<file path="config.mk">
export PLATFORM = asap7
export DESIGN_NAME = fetch_queue_flat
export DESIGN_NICKNAME = d
export VERILOG_FILES = /design/src/rtl/fetch_queue_pkg.sv /design/src/rtl/fetch_queue_if.sv /design/src/rtl/fetch_fifo.sv /design/src/rtl/fetch_queue.sv /design/src/flat_wrapper.sv
export SDC_FILE = /design/constraint.sdc
export NUM_CORES = 1
export LEC_CHECK = 0
export ABC_AREA = 1
export BUFFER_PORTS_ARGS = -buffer_cell BUFx2_ASAP7_75t_R
export CAP_MARGIN = 25
export CORE_AREA = 1 1 19.3 21.3
export CORNER = TC
export CTS_BUF_LIST = BUFx8_ASAP7_75t_R
export DETAILED_ROUTE_END_ITERATION = 16
export DIE_AREA = 0 0 20.3 22.3
export PLACE_DENSITY = 0.93
export SKIP_LAST_GASP = 1
export SLEW_MARGIN = 10
export SYNTH_ARGS = -nofsm -noshare
export SYNTH_HDL_FRONTEND = slang
export SYNTH_SLANG_ARGS = --single-unit
</file>
<file path="constraint.sdc">
# times in ps, capacitances in fF
create_clock -name clk_pi -period 670 [get_ports clk_pi]
set_input_delay 0 -clock clk_pi [delete_from_list [all_inputs] [get_ports clk_pi]]
set_output_delay 0 -clock clk_pi [all_outputs]
set_load 2 [all_outputs]
</file>
<file path="src/rtl/fetch_queue_pkg.sv">
// Shared widths and entry layout for the fetch stage and its queue.
// An entry packs the instruction in [31:0] and its PC in [63:32].
package fetch_queue_pkg;
  localparam int          XLEN        = 32;
  localparam int          ENTRY_W     = 2 * XLEN;
  localparam logic [31:0] PC_STEP_DEF = 32'd4;

  typedef struct packed {
    logic [XLEN-1:0] pc;
    logic [XLEN-1:0] instr;
  } entry_t;

  function automatic entry_t pack_entry(input logic [XLEN-1:0] instr,
                                        input logic [XLEN-1:0] pc);
    entry_t e;
    e.pc    = pc;
    e.instr = instr;
    return e;
  endfunction
endpackage

</file>
<file path="src/rtl/fetch_queue_if.sv">
// Fetch-to-decode handshake: head entry offered with valid, taken with ready.
interface fetch_queue_if;
  import fetch_queue_pkg::*;
  logic            valid_po;
  logic [XLEN-1:0] instr_po;
  logic [XLEN-1:0] pc_po;
  logic            ready_pi;

  modport master (output valid_po, output instr_po, output pc_po, input ready_pi);
  modport slave  (input valid_po, input instr_po, input pc_po, output ready_pi);
endinterface

</file>
<file path="src/rtl/fetch_fifo.sv">
// DEPTH x 64 circular buffer with flush; storage clears on reset so the
// stale head reads as zero until the first write.
module fetch_fifo
  import fetch_queue_pkg::*;
#(
  parameter  int DEPTH = 4,
  localparam int PTR_W = $clog2(DEPTH),
  localparam int CNT_W = $clog2(DEPTH + 1)
) (
  input  logic             clk,
  input  logic             rst,
  input  logic             flush,
  input  logic             push,
  input  logic             pop,
  input  entry_t           wdata,
  output entry_t           rdata,
  output logic [CNT_W-1:0] count
);
  entry_t             mem_q [DEPTH];
  entry_t             mem_d [DEPTH];
  logic [PTR_W-1:0]   wr_ptr_q, wr_ptr_d, rd_ptr_q, rd_ptr_d;
  logic [CNT_W-1:0]   count_q, count_d;

  always_comb begin
    mem_d    = mem_q;
    wr_ptr_d = wr_ptr_q;
    rd_ptr_d = rd_ptr_q;
    count_d  = count_q;
    if (flush) begin
      // storage is left alone; only the bookkeeping resets
      wr_ptr_d = '0;
      rd_ptr_d = '0;
      count_d  = '0;
    end else begin
      if (push) begin
        mem_d[wr_ptr_q] = wdata;
        wr_ptr_d        = wr_ptr_q + PTR_W'(1);
      end
      if (pop) rd_ptr_d = rd_ptr_q + PTR_W'(1);
      if (push && !pop)      count_d = count_q + CNT_W'(1);
      else if (pop && !push) count_d = count_q - CNT_W'(1);
    end
  end

  always_ff @(posedge clk) begin
    if (rst) begin
      for (int i = 0; i < DEPTH; i++) mem_q[i] <= '0;
      wr_ptr_q <= '0;
      rd_ptr_q <= '0;
      count_q  <= '0;
    end else begin
      mem_q    <= mem_d;
      wr_ptr_q <= wr_ptr_d;
      rd_ptr_q <= rd_ptr_d;
      count_q  <= count_d;
    end
  end

  assign rdata = mem_q[rd_ptr_q];
  assign count = count_q;
endmodule

</file>
<file path="src/rtl/fetch_queue.sv">
// Instruction fetch stage: owns the PC, captures insMem data into a small
// queue and hands entries to decode; redirects flush, halt stops fetching.
module fetch_queue
  import fetch_queue_pkg::*;
#(
  parameter  int          DEPTH    = 4,
  parameter  logic [31:0] PC_RESET = 32'h0,
  parameter  logic [31:0] PC_STEP  = PC_STEP_DEF,
  localparam int          CNT_W    = $clog2(DEPTH + 1)
) (
  input  logic             clk_pi,
  input  logic             reset_pi,
  input  logic             halt_pi,
  input  logic             isTakenBranch_pi,
  input  logic [XLEN-1:0]  targetPC_pi,
  output logic [XLEN-1:0]  fetchPC_po,
  input  logic [XLEN-1:0]  instruction_pi,
  fetch_queue_if.master    dec,
  output logic [CNT_W-1:0] count_po
);
  localparam logic [CNT_W-1:0] FULL = CNT_W'(DEPTH);

  logic [XLEN-1:0]  fetch_pc_q, fetch_pc_d;
  logic             halted_q, halted_d;
  logic             valid, pop, fetch;
  logic [CNT_W-1:0] count;
  entry_t           head;

  always_comb begin
    valid      = (count != '0) && !isTakenBranch_pi;
    pop        = valid && dec.ready_pi;
    // a full queue can still take a new entry when the head leaves this cycle
    fetch      = !halted_q && !halt_pi && !isTakenBranch_pi && ((count < FULL) || pop);
    halted_d   = halted_q || halt_pi;
    fetch_pc_d = fetch_pc_q;
    if (isTakenBranch_pi) fetch_pc_d = targetPC_pi;
    else if (fetch)       fetch_pc_d = fetch_pc_q + PC_STEP;
  end

  always_ff @(posedge clk_pi) begin
    if (reset_pi) begin
      fetch_pc_q <= PC_RESET;
      halted_q   <= 1'b0;
    end else begin
      fetch_pc_q <= fetch_pc_d;
      halted_q   <= halted_d;
    end
  end

  fetch_fifo #(.DEPTH(DEPTH)) u_fifo (
    .clk   (clk_pi),
    .rst   (reset_pi),
    .flush (isTakenBranch_pi),
    .push  (fetch),
    .pop   (pop),
    .wdata (pack_entry(instruction_pi, fetch_pc_q)),
    .rdata (head),
    .count (count)
  );

  assign fetchPC_po   = fetch_pc_q;
  assign count_po     = count;
  assign dec.valid_po = valid;
  assign dec.instr_po = head.instr;
  assign dec.pc_po    = head.pc;
endmodule

</file>
<file path="src/flat_wrapper.sv">
// flat-port wrapper written by rule: the top's interface ports become plain ports
module fetch_queue_flat import fetch_queue_pkg::*;
#(
  parameter  int          DEPTH    = 4,
  parameter  logic [31:0] PC_RESET = 32'h0,
  parameter  logic [31:0] PC_STEP  = PC_STEP_DEF,
  localparam int          CNT_W    = $clog2(DEPTH + 1)
)
  (clk_pi, reset_pi, halt_pi, isTakenBranch_pi, targetPC_pi, fetchPC_po, instruction_pi, count_po, dec_valid_po, dec_instr_po, dec_pc_po, dec_ready_pi);
  fetch_queue_if dec_i ();
  input  logic clk_pi;
  input  logic reset_pi;
  input  logic halt_pi;
  input  logic isTakenBranch_pi;
  input  logic [XLEN-1:0] targetPC_pi;
  output logic [XLEN-1:0] fetchPC_po;
  input  logic [XLEN-1:0] instruction_pi;
  output logic [CNT_W-1:0] count_po;
  output wire logic [$bits(dec_i.valid_po)-1:0] dec_valid_po;
  output wire logic [$bits(dec_i.instr_po)-1:0] dec_instr_po;
  output wire logic [$bits(dec_i.pc_po)-1:0] dec_pc_po;
  input wire logic [$bits(dec_i.ready_pi)-1:0] dec_ready_pi;
  assign dec_valid_po = dec_i.valid_po;
  assign dec_instr_po = dec_i.instr_po;
  assign dec_pc_po = dec_i.pc_po;
  assign dec_i.ready_pi = dec_ready_pi;
  fetch_queue #(.DEPTH(DEPTH), .PC_RESET(PC_RESET), .PC_STEP(PC_STEP)) u_core (.clk_pi(clk_pi), .reset_pi(reset_pi), .halt_pi(halt_pi), .isTakenBranch_pi(isTakenBranch_pi), .targetPC_pi(targetPC_pi), .fetchPC_po(fetchPC_po), .instruction_pi(instruction_pi), .dec(dec_i), .count_po(count_po));
endmodule
</file>
== Word level (Yosys, flattened, before mapping) ==
Cells that the tools add are included.

* Bits of input ports: 69
* Logic and storage cells: 55
* Register bits after elaboration: 296
* Output and inout port bits: 100

* Bitwise logic cells: 3
* $lt $le $gt $ge: 4
* Add/subtract/negate cells: 5
* Mux-type cells: 10
* Reductions and logical operators: 20

{| class="wikitable"
|+ Operators by type and width
! cell !! number
|-
| $bwmux W256 || 1
|-
| $mux W64 || 3
|-
| $bmux W64 S2 || 1
|-
| $demux W64 S2 || 1
|-
| $mux W32 || 2
|-
| $add A32 B3 Y32 const B || 1
|-
| $logic_and A1 B1 Y1 || 8
|-
| $ge A3 B3 Y1 const B || 2
|-
| $mux W3 || 2
|-
| $not A2 Y3 || 2
|-
| $logic_not A1 Y1 || 5
|-
| $add A2 B1 Y2 const B || 2
|-
| $reduce_bool A2 Y1 || 2
|-
| $add A3 B1 Y3 const B || 1
|-
| $lt A3 B1 Y1 const B || 1
|-
| $lt A3 B3 Y1 const B || 1
|-
| $reduce_bool A3 Y1 || 1
|-
| $sub A3 B1 Y3 const B || 1
|-
| $logic_or A1 B1 Y1 || 2
|-
| $reduce_and A2 Y1 || 1
|-
| $reduce_or A2 Y1 || 1
|-
| $not A1 Y1 || 1
|}

== Logic depth before layout (Yosys ltp) ==
Gate-level depths: netlist of run 1.

* Depth in word-level cells: 9
* Depth in mapped cells: 10
* Depth with buffers taken out: 9

== Cells and area by module ==
From an unflattened synthesis of run 1, not the netlist that was laid out.

* Cells, all modules: 1972
* Area, all modules: 248.560 um^2

{| class="wikitable"
|+ Modules (own cells, without submodules)
! module !! seq. area each (um^2) !! times used !! cells each !! area each (um^2)
|-
| fetch_fifo || 76.691 || 1 || 1645 || 209.792
|-
| fetch_queue || 9.623 || 1 || 327 || 38.768
|}

== Least setup slack after synthesis of run 1 ==
Ideal clock, no wire load.

* Path type: register to register
* From: reg u_core.fetch_pc_q[3], in the netlist u_core.fetchPC_po[3]
* To: reg u_core.fetch_pc_q[20], in the netlist u_core.fetchPC_po[20]
* Arrival: 259.8 ps
* Stages on the path, launching flop included: 11
* Buffers on the path: 1
* Data required time: 651.4 ps
* Clock period less this slack: 278.4 ps
* Setup slack: 391.6 ps
* Setup time: 18.6 ps
* Path through: DFFHQNx1 BUFx3 NOR2x1 INVx1 NOR2x2 NAND3x2 INVx1 NAND2x1 NOR2x1 XOR2x2 OA21x2

* Longest elaborated chain between the ends: 3

{| class="wikitable"
|+ RTL lines
! element !! line !! RTL
|-
| start, declared || fetch_queue.sv:23 || <nowiki>logic [XLEN-1:0] fetch_pc_q, fetch_pc_d;</nowiki>
|-
| start signal, assigned || fetch_queue.sv:45 || <nowiki>fetch_pc_q <= fetch_pc_d;</nowiki>
|-
| $add A32 B3 Y32 || fetch_queue.sv:37 || <nowiki>else if (fetch) fetch_pc_d = fetch_pc_q + PC_STEP;</nowiki>
|-
| $mux W32 || fetch_queue.sv:37 ||
|-
| $mux W32 || fetch_queue.sv:36 || <nowiki>if (isTakenBranch_pi) fetch_pc_d = targetPC_pi;</nowiki>
|}

Every way passes these cells. The select of a mux whose other input is x is not followed.
A chain may end at the register's enable or synchronous reset.

== Worst setup path after layout of run 1 ==
* From: reg u_core.u_fifo.rd_ptr_q[1]
* To: out dec_pc_po[23]

* Longest elaborated chain between the ends: 4

{| class="wikitable"
|+ RTL lines
! element !! line !! RTL
|-
| start, declared || fetch_fifo.sv:21 || <nowiki>logic [PTR_W-1:0] wr_ptr_q, wr_ptr_d, rd_ptr_q, rd_ptr_d;</nowiki>
|-
| start signal, assigned || fetch_fifo.sv:54 || <nowiki>rd_ptr_q <= rd_ptr_d;</nowiki>
|-
| $not A2 Y3 (not written as such) || fetch_fifo.sv:59 || <nowiki>assign rdata = mem_q[rd_ptr_q];</nowiki>
|-
| $bmux W64 S2 || fetch_fifo.sv:59 ||
|-
| $mux W64 (not written as such) (2 in a row) || fetch_fifo.sv:59 ||
|-
| end, declared || flat_wrapper.sv:21 || <nowiki>output wire logic [$bits(dec_i.pc_po)-1:0] dec_pc_po;</nowiki>
|}

Every way passes these cells. The select of a mux whose other input is x is not followed.

==> impl_metrics.yaml, run 1 <==
clocking:
  clock_sinks: 296
  cts-buffers-inserted: 36
  cts_setup_buffers: 0
  htreeDepth: 2
  insertion_delay_ps: 83
  cts_resized: 0
  cts_max_path_buffers: 3
  path_clk_slew_ps: 15
  cts_tree: "done"
  root_buffer: "BUFx8"
  cts_hold_buf: 185
timing:
  finalClockSkew_ps: 7.74
  hold_violations: 0
  rsz0062_at_grt: "no"
  worst_slack_ps: 195
  drv_slew: 14
  fmax_mhz: 2110
  slew_headroom_pct: -0.605
  fin_crit_ps: 475
  worst_pin_slew_ps: 322
  setup-violations-final: 0
  finalSetupTns_ps: 0
  post-route-period-util_pct: 70.8
pwr:
  pwr-share-seq_pct: 51.4
  p_leak_nw: 230
  vdd_drop_max_mv: 1.67
  p_sw_share_pct: 24.8
  internal_power_uw: 816
  p_sw_uw: 270
  power.share.clock_pct: 35.3
  p_per_area_nw_per_um2: 4470
  combPwrFrac_pct: 13.2
grt:
  grt_pass1_wl_um: 7670
  grt-ovfl-total: 0
  grt_start_max_net_pins: 149
  grt_pass1_vias: 15790
  grtUsageTotal_pct: 12.7
floorplan:
  rows: 74
  ios: 169
  die_w_um: 20.3
  core_area_um2: 365
  start_util_pct: 59.8
  die_h_um: 22.3
  die-area_um2: 453
placed_design:
  io_buffers: 168
  dp_slack_ps: 280
  post-dp-hpwl_um: 2740
  gp_congestion: 0.562
setup_path:
  crit_fanout: 78
  r2r_cells: 9
  required_ps: 670
  startpoint: "u_core.u_fifo.rd_ptr_q[1]"
  path_cells: "BUFx3 -> AO21x1 -> AO21x1 -> NAND2x1 -> BUFx2"
  crit_top_cell: "AO21x1"
  slowest_stage: "DFFHQNx3"
  r2r_start: "u_core.u_fifo.count[2]"
  start_kind: "flip-flop"
  cpPeakStageDelay_ps: 125
  cp-end-kind: "primary output"
  critPathKind: "reg2out"
  arrival_ps: 475
drt:
  via_per_inst: 7.62
  firstDrtPassIters: 5
  antenna_left: 0
  route.detailed.drc: 0
  drt-wirelength-per-cell_um: 2.22
  via_count: 16731
  wl_um: 4870
  drt_iter0_drc: 531
min_path:
  hold_start: "instruction_pi[6]"
  hp-class: "in2reg"
  hold_depth: 6
logic_synthesis:
  ys_warn_count: 1
  postSynthCellCount: 1788
  synth_area_um2: 218
  synth_cell_type_count: 34
  syn_avg_cell_area_um2: 0.122
  syn-num-nets: 1858
  seq_area_frac_synth_pct: 39.6
  ys_ff_latch: 296
layout:
  final_common_cell: "BUFx2"
  finalNetCount: 2100
  antenna_cells: 0
  layout_common_cells: "353 x BUFx2, 334 x AO21x1, 294 x DFFHQNx1, 283 x INVx1, 275 x NAND2x1"
  synthToLayoutAreaGrowth_pct: 11.3
  drive_gt1_share_pct: 33.6
outcome:
  violations: "slew limit"
  outcome: "complete, but fails checks"
run:
  maxCapViolations: 0
[synth_stat cells, drive strengths merged]
| library cell | count | area share [%] |
|---|---|---|
| AND2 | 18 | 0.75 |
| AND3 | 14 | 0.62 |
| AND4 | 3 | 0.14 |
| AO21 | 335 | 13 |
| AO22 | 5 | 0.30 |
| AOI21 | 84 | 4.5 |
| AOI22 | 14 | 0.94 |
| BUF | 165 | 7.2 |
| DFFHQN | 296 | 40 |
| FA | 1 | 0.094 |
| INV | 281 | 5.7 |
| NAND2 | 278 | 11 |
| NAND3 | 8 | 0.71 |
| NOR2 | 34 | 1.5 |
| OA21 | 31 | 1.5 |
| OA211 | 195 | 10 |
| OAI21 | 9 | 0.48 |
| OR2 | 1 | 0.040 |
| OR3 | 8 | 0.32 |
| OR4 | 2 | 0.094 |
| XOR2 | 6 | 0.45 |
[kinds of logic (layout without fill, tap and decap cells)]
logic type,after synthesis,in the layout,synth area share [%]
AO/OA/AOI/OAI,673,673,31.5
XOR/XNOR,6,6,0.448
adder cells (fa/ha/maj),1,1,0.0936
buffers and inverters,446,707,12.9
flip-flops,296,296,39.6
AND/OR/NAND/NOR,366,366,15.4
[state kept, by name (all words and copies together) (netlist names)]
| signal | count |
|---|---|
| u_core.u_fifo.count | 3 |
| u_core.u_fifo.mem_q | 256 |
| u_core.u_fifo.rd_ptr_q | 2 |
| u_core.u_fifo.wr_ptr_q | 2 |
| u_core.halted_q | 1 |
| u_core.fetchPC_po | 32 |
[layout make-up]
| cell class | instances | area, um2 |
|---|---|---|
| fill | 1591 | 122 |
| multi-input combinational | 1046 | 104 |
| sequential | 296 | 86.4 |
| timing repair buffer | 369 | 28.2 |
| inverter | 281 | 12.5 |
| clock buffer | 39 | 6.82 |
| tap | 148 | 4.32 |
| clock inverter | 18 | 0.846 |
[metal layers]
metal | wire length [um] | track usage [%] | vias to the layer above
M2 | 1560 | 26.8 | 8855
M7 | 0 | 0 | -
M6 | 0 | 0 | 0
M3 | 2480 | 27.5 | 1356
M5 | 161 | 3.13 | 2
M1 | - | - | 6340
M4 | 657 | 3.85 | 178
[worst paths after layout]
check / end / slack [ps]
max: dec_pc_po[23] / 195
min: u_core.u_fifo.mem_q[6] / 4
max reg2reg: u_core.u_fifo.mem_q[65] / 249
min reg2reg: u_core.u_fifo.mem_q[22] / 52
[worst max-delay path, delay by kind of cell, from the launching register on]
family                 cells  cell delay, ps
buffers and inverters      2             114
AOI/OAI and AO/OA          2              78
DFF                        1             125
and+or+nand+nor            1              20
[power groups by stage]
stage | combinational (mW) | clock, mW | sequential (mW)
after global routing | 0.150 | 0.401 | 0.558
final | 0.144 | 0.383 | 0.558
after detailed placement | 0.121 | 0 | 0.574
after global placement | 0.120 | 0 | 0.574
after floorplan | 0.108 | 0 | 0.565
after CTS | 0.141 | 0.382 | 0.558
[metrics by stage]
step / power [mW] / utilization, % / hold slack, ps / cell area, um2 / cells
global route: 1.11 / 66.5 / 3.07 / 243 / 2197
finish: 1.09 / 66.5 / 3.77 / 243 / 2197
global placement: 0.694 / 60.5 / 26.5 / 221 / 1953
floorplan: 0.673 / - / 7.97 / 218 / 1788
CTS: 1.08 / 66.3 / 0.164 / 242 / 2195
detailed placement: 0.696 / 60.5 / 27.4 / 221 / 1953
Note: power is estimated with default switching activity, not from simulation.
==> run 2: changes to the inputs <==
==> constraint.sdc (replaced) <==
# times in ps, capacitances in fF
create_clock -name clk_pi -period 464 [get_ports clk_pi]
set_input_delay 0 -clock clk_pi [delete_from_list [all_inputs] [get_ports clk_pi]]
set_output_delay 0 -clock clk_pi [all_outputs]
set_load 2 [all_outputs]
==> impl_metrics.yaml, run 2 (synthesis gave the netlist of run 1 again) <==
outcome:
  outcome: "finished clean"
timing:
  post-route-period-util_pct: 87.2
  fmax_mhz: 2470
  rsz0062_at_grt: "no"
  hold_violations: 0
  slew_headroom_pct: 28.4
  setup-violations-final: 0
  finalClockSkew_ps: 6.46
  drv_slew: 0
  finalSetupTns_ps: 0
  worst_pin_slew_ps: 229
  fin_crit_ps: 404
setup_path:
  required_ps: 464
  r2r_start: "u_core.fetchPC_po[2]"
  critPathKind: "reg2out"
  cp-end-kind: "primary output"
  rrSetupSlack_ps: 80
  arrival_ps: 404
  crit_fanout: 56
  r2r_end: "u_core.fetchPC_po[31]"
  cpPeakStageDelay_ps: 68
  r2r_cells: 11
  slowest_stage: "DFFHQNx3"
  path_cells: "INVx3 -> BUFx6f -> AO21x1 -> AO21x1 -> NAND2x1 -> BUFx2"
  path_buf_inv: 3
  crit_top_cell: "AO21x1"
  start_kind: "flip-flop"
  cpLargestDelayFamily: "buffers and inverters"
floorplan:
  die_w_um: 20.3
  start_util_pct: 59.8
  core_area_um2: 365
  die_h_um: 22.3
  die-area_um2: 453
  ios: 169
  rows: 74
grt:
  grt_pass1_vias: 15892
  grtUsageTotal_pct: 12.9
  grt_start_max_net_pins: 131
  grt_pass1_wl_um: 7830
  grt-ovfl-total: 0
pwr:
  p_leak_nw: 233
  p_per_area_nw_per_um2: 6560
  vdd_drop_max_mv: 3.21
min_path:
  hold_start: "instruction_pi[14]"
  hold_depth: 6
  min_to: "u_core.u_fifo.mem_q[14]"
  hp-class: "in2reg"
drt:
  route.detailed.drc: 0
  wl_m2_um: 1570
  wl_um: 4940
  drt-wirelength-per-cell_um: 2.21
  m4_length_um: 681
  m3_length_um: 2560
  via_per_inst: 7.56
  antenna_left: 0
  firstDrtPassIters: 4
  via_count: 16893
  drt_iter0_drc: 492
clocking:
  clock_sinks: 296
  cts_tree: "done"
  insertion_delay_ps: 82
  root_buffer: "BUFx8"
  path_clk_slew_ps: 15
  htreeDepth: 2
  cts_max_path_buffers: 3
  cts-buffers-inserted: 35
layout:
  final_common_cell: "BUFx2"
  largest_reg_flops: 256
  largest-register: "u_core.u_fifo.mem_q"
  antenna_cells: 0
  layout_common_cells: "379 x BUFx2, 334 x AO21x1, 294 x DFFHQNx1, 281 x INVx1, 275 x NAND2x1"
  synthToLayoutAreaGrowth_pct: 12.8
  fin_cells: 2236
  drive_gt1_share_pct: 35.0
  finalNetCount: 2134
placed_design:
  post-dp-hpwl_um: 2850
  io_buffers: 168
  gp_congestion: 0.563
  post-place-cells: 1964
run:
  maxCapViolations: 0
==> run 2: worst max path at each step <==
stage,startpoint,to,slack (ps),cells after the start
6_report,u_core.u_fifo.rd_ptr_q[1],dec_instr_po[4],60,6
5_1_grt,u_core.u_fifo.rd_ptr_q[1],dec_instr_po[0],55,6
4_1_cts,u_core.u_fifo.rd_ptr_q[1],dec_instr_po[7],79,6
3_5_place_dp,u_core.halted_q,u_core.u_fifo.mem_q[106],112,9
3_3_place_gp,u_core.halted_q,u_core.u_fifo.mem_q[106],114,9
2_1_floorplan,u_core.fetchPC_po[3],u_core.fetchPC_po[20],186,10
==> run 2: cell type report <==
cell class                      count  area (um2)
Fill cell                        1584         119
Clock buffer                       44        7.70
Clock inverter                     17       0.860
Multi-Input combinational cell   1046         104
Timing Repair Buffer              404        30.6
Sequential cell                   296        86.4
Tap cell                          148        4.32
Inverter                          281        12.5
==> run 2: worst min-delay path: stages <==
cell and delay [ps]:
BUFx2 15, BUFx2 17, BUFx2 18, INVx1 16, AO21x1 24, AOI21x1 8
==> run 2: stage by stage <==
stage | total power, mW | hold WS (ps) | area (um2) | util [%] | worst slack, ps
6_report | 1.61 | 4.25 | 246 | 67.4 | 59.6
4_1_cts | 1.61 | 0.395 | 246 | 67.4 | 78.9
2_1_floorplan | 0.972 | 7.97 | 218 | - | 186
3_5_place_dp | 1.00 | 27.2 | 222 | 60.9 | 112
5_1_grt | 1.65 | 3.21 | 246 | 67.4 | 55.4
3_3_place_gp | 1.00 | 26.5 | 222 | 60.9 | 114
==> run 2: what timing repair did <==
action,CTS,global route
setup buffers,0,0
hold endpoints to repair,167,0
resized for setup,0,0
hold buffers,211,0
==> run 2: layer usage <==
metal | vias to the layer above | share of wire, % | GRT usage [%]
M1 | 6414 | - | -
M2 | 8958 | 32 | 28.2
M3 | 1373 | 52 | 28.2
M4 | 148 | 14 | 3.44
M5 | 0 | 2.7 | 2.50
M6 | 0 | 0 | 0
M7 | - | 0 | 0
==> run 2: report_power, final <==
part	internal [mW]	switching, mW
logic	0.106	0.106
registers	0.783	0.0224
clock network	0.328	0.268
total	1.22	0.397
==> run 3: changes to the inputs <==
==> constraint.sdc (replaced) <==
# times in ps, capacitances in fF
create_clock -name clk_pi -period 464 [get_ports clk_pi]
set_input_delay 69.6 -clock clk_pi [delete_from_list [all_inputs] [get_ports clk_pi]]
set_output_delay 69.6 -clock clk_pi [all_outputs]
set_load 2 [all_outputs]
==> impl_metrics.yaml, run 3 (synthesis gave the netlist of run 1 again) <==
timing:
  finalSetupTns_ps: 0
  fin_crit_ps: 439
  worst_slack_ps: 24.6
  fmax_mhz: 2280
  post-route-period-util_pct: 94.7
  finalClockSkew_ps: 5.88
  worst_pin_slew_ps: 331
  hold_violations: 0
  setup-violations-final: 0
  hold_slack_ps: 9.71
  drv_slew: 19
  slew_headroom_pct: -3.50
  rsz0062_at_grt: "no"
placed_design:
  post-dp-hpwl_um: 2850
  dp_slack_ps: 80.6
  dpl_cell_area_um2: 222
  post-place-cells: 1966
  io_buffers: 168
  gp_congestion: 0.562
drt:
  wl_um: 4430
  route.detailed.drc: 0
  firstDrtPassIters: 4
  drt_iter0_drc: 468
  drt-wirelength-per-cell_um: 2.18
  via_per_inst: 7.67
  via_count: 15579
  antenna_left: 0
clocking:
  cts_max_path_buffers: 3
  cts_resized: 0
  insertion_delay_ps: 83
  htreeDepth: 2
  cts_setup_buffers: 0
  cts-buffers-inserted: 36
  root_buffer: "BUFx8"
  cts_hold_buf: 0
  cts_tree: "done"
  clock_sinks: 296
  path_clk_slew_ps: 16
layout:
  synthToLayoutAreaGrowth_pct: 6.01
  fin_cells: 2030
  largest-register: "u_core.u_fifo.mem_q"
  largest_reg_flops: 256
  drive_gt1_share_pct: 27.9
  antenna_cells: 0
  layout_common_cells: "334 x AO21x1, 294 x DFFHQNx1, 279 x INVx1, 275 x NAND2x1, 195 x OA211x2"
  final_common_cell: "AO21x1"
  final_core_util_pct: 63.4
  finalNetCount: 1926
  final_area_um2: 231
setup_path:
  critPathKind: "reg2out"
  cp-end-kind: "primary output"
  arrival_ps: 370
  crit_fanout: 71
  required_ps: 394
  start_kind: "flip-flop"
grt:
  grt_pass1_wl_um: 7070
  grt_start_max_net_pins: 116
  grt-ovfl-total: 0
  grt_pass1_vias: 14606
  grtUsageTotal_pct: 11.6
min_path:
  hp-class: "in2reg"
pwr:
  p_per_area_nw_per_um2: 6920
  p_sw_uw: 395
  power.share.clock_pct: 38.6
  internal_power_mw: 1.20
  vdd_drop_max_mv: 2.33
  p_sw_share_pct: 24.7
  finalPower_mw: 1.60
  p_leak_nw: 219
  pwr-share-seq_pct: 50.3
  combPwrFrac_pct: 11.1
floorplan:
  die_w_um: 20.3
  core_area_um2: 365
  die_h_um: 22.3
  start_util_pct: 59.8
  die-area_um2: 453
  rows: 74
  ios: 169
outcome:
  violations: "slew limit"
  outcome: "complete, but fails checks"
run:
  maxCapViolations: 0
==> run 3: changes by cell type in the layout (fill, tap and decap cells not counted), sizes merged <==
cell	previous run	this run
BUF	448	240
INV	298	300
==> run 3: worst max-delay path: stages (launching register included) <==
cell and delay (ps):
DFFHQNx3 75, BUFx3 66, AO21x1 47, AO21x1 26
NAND2x1 14, BUFx2 22
==> run 3: area by class of cell <==
| cell class | count | area (um2) |
|---|---|---|
| fill | 1723 | 133 |
| multi-input combinational | 1046 | 104 |
| sequential | 296 | 86.4 |
| timing repair buffer | 195 | 15.4 |
| inverter | 281 | 12.5 |
| clock buffer | 45 | 7.87 |
| tap | 148 | 4.32 |
| clock inverter | 19 | 1.14 |
==> run 3: power groups by stage <==
stage | logic, mW | clock network (mW) | registers (mW)
global route | 0.185 | 0.642 | 0.805
detailed placement | 0.175 | 0 | 0.829
CTS | 0.176 | 0.619 | 0.805
finish | 0.177 | 0.617 | 0.805
global placement | 0.173 | 0 | 0.828
floorplan | 0.156 | 0 | 0.816
==> run 3: path summary, 6_finish.rpt <==
kind                        startpoint                  endpoint  slack, ps  cells after the start
max          u_core.u_fifo.rd_ptr_q[1]          dec_instr_po[21]         25                      5
min                     targetPC_pi[1]      u_core.fetchPC_po[1]         10                      2
max reg2reg            u_core.halted_q  u_core.u_fifo.mem_q[180]         96                      8
min reg2reg    u_core.u_fifo.mem_q[63]   u_core.u_fifo.mem_q[63]         52                      1
==> run 3: routing by layer <==
metal  vias to the layer above  wire length, um  GRT usage, %
M7                           -                0             0
M6                           0                0             0
M5                           0              104          2.26
M4                         128              545          2.93
M3                        1105             2200          24.2
M2                        8346             1570          26.8
M1                        6000                -             -
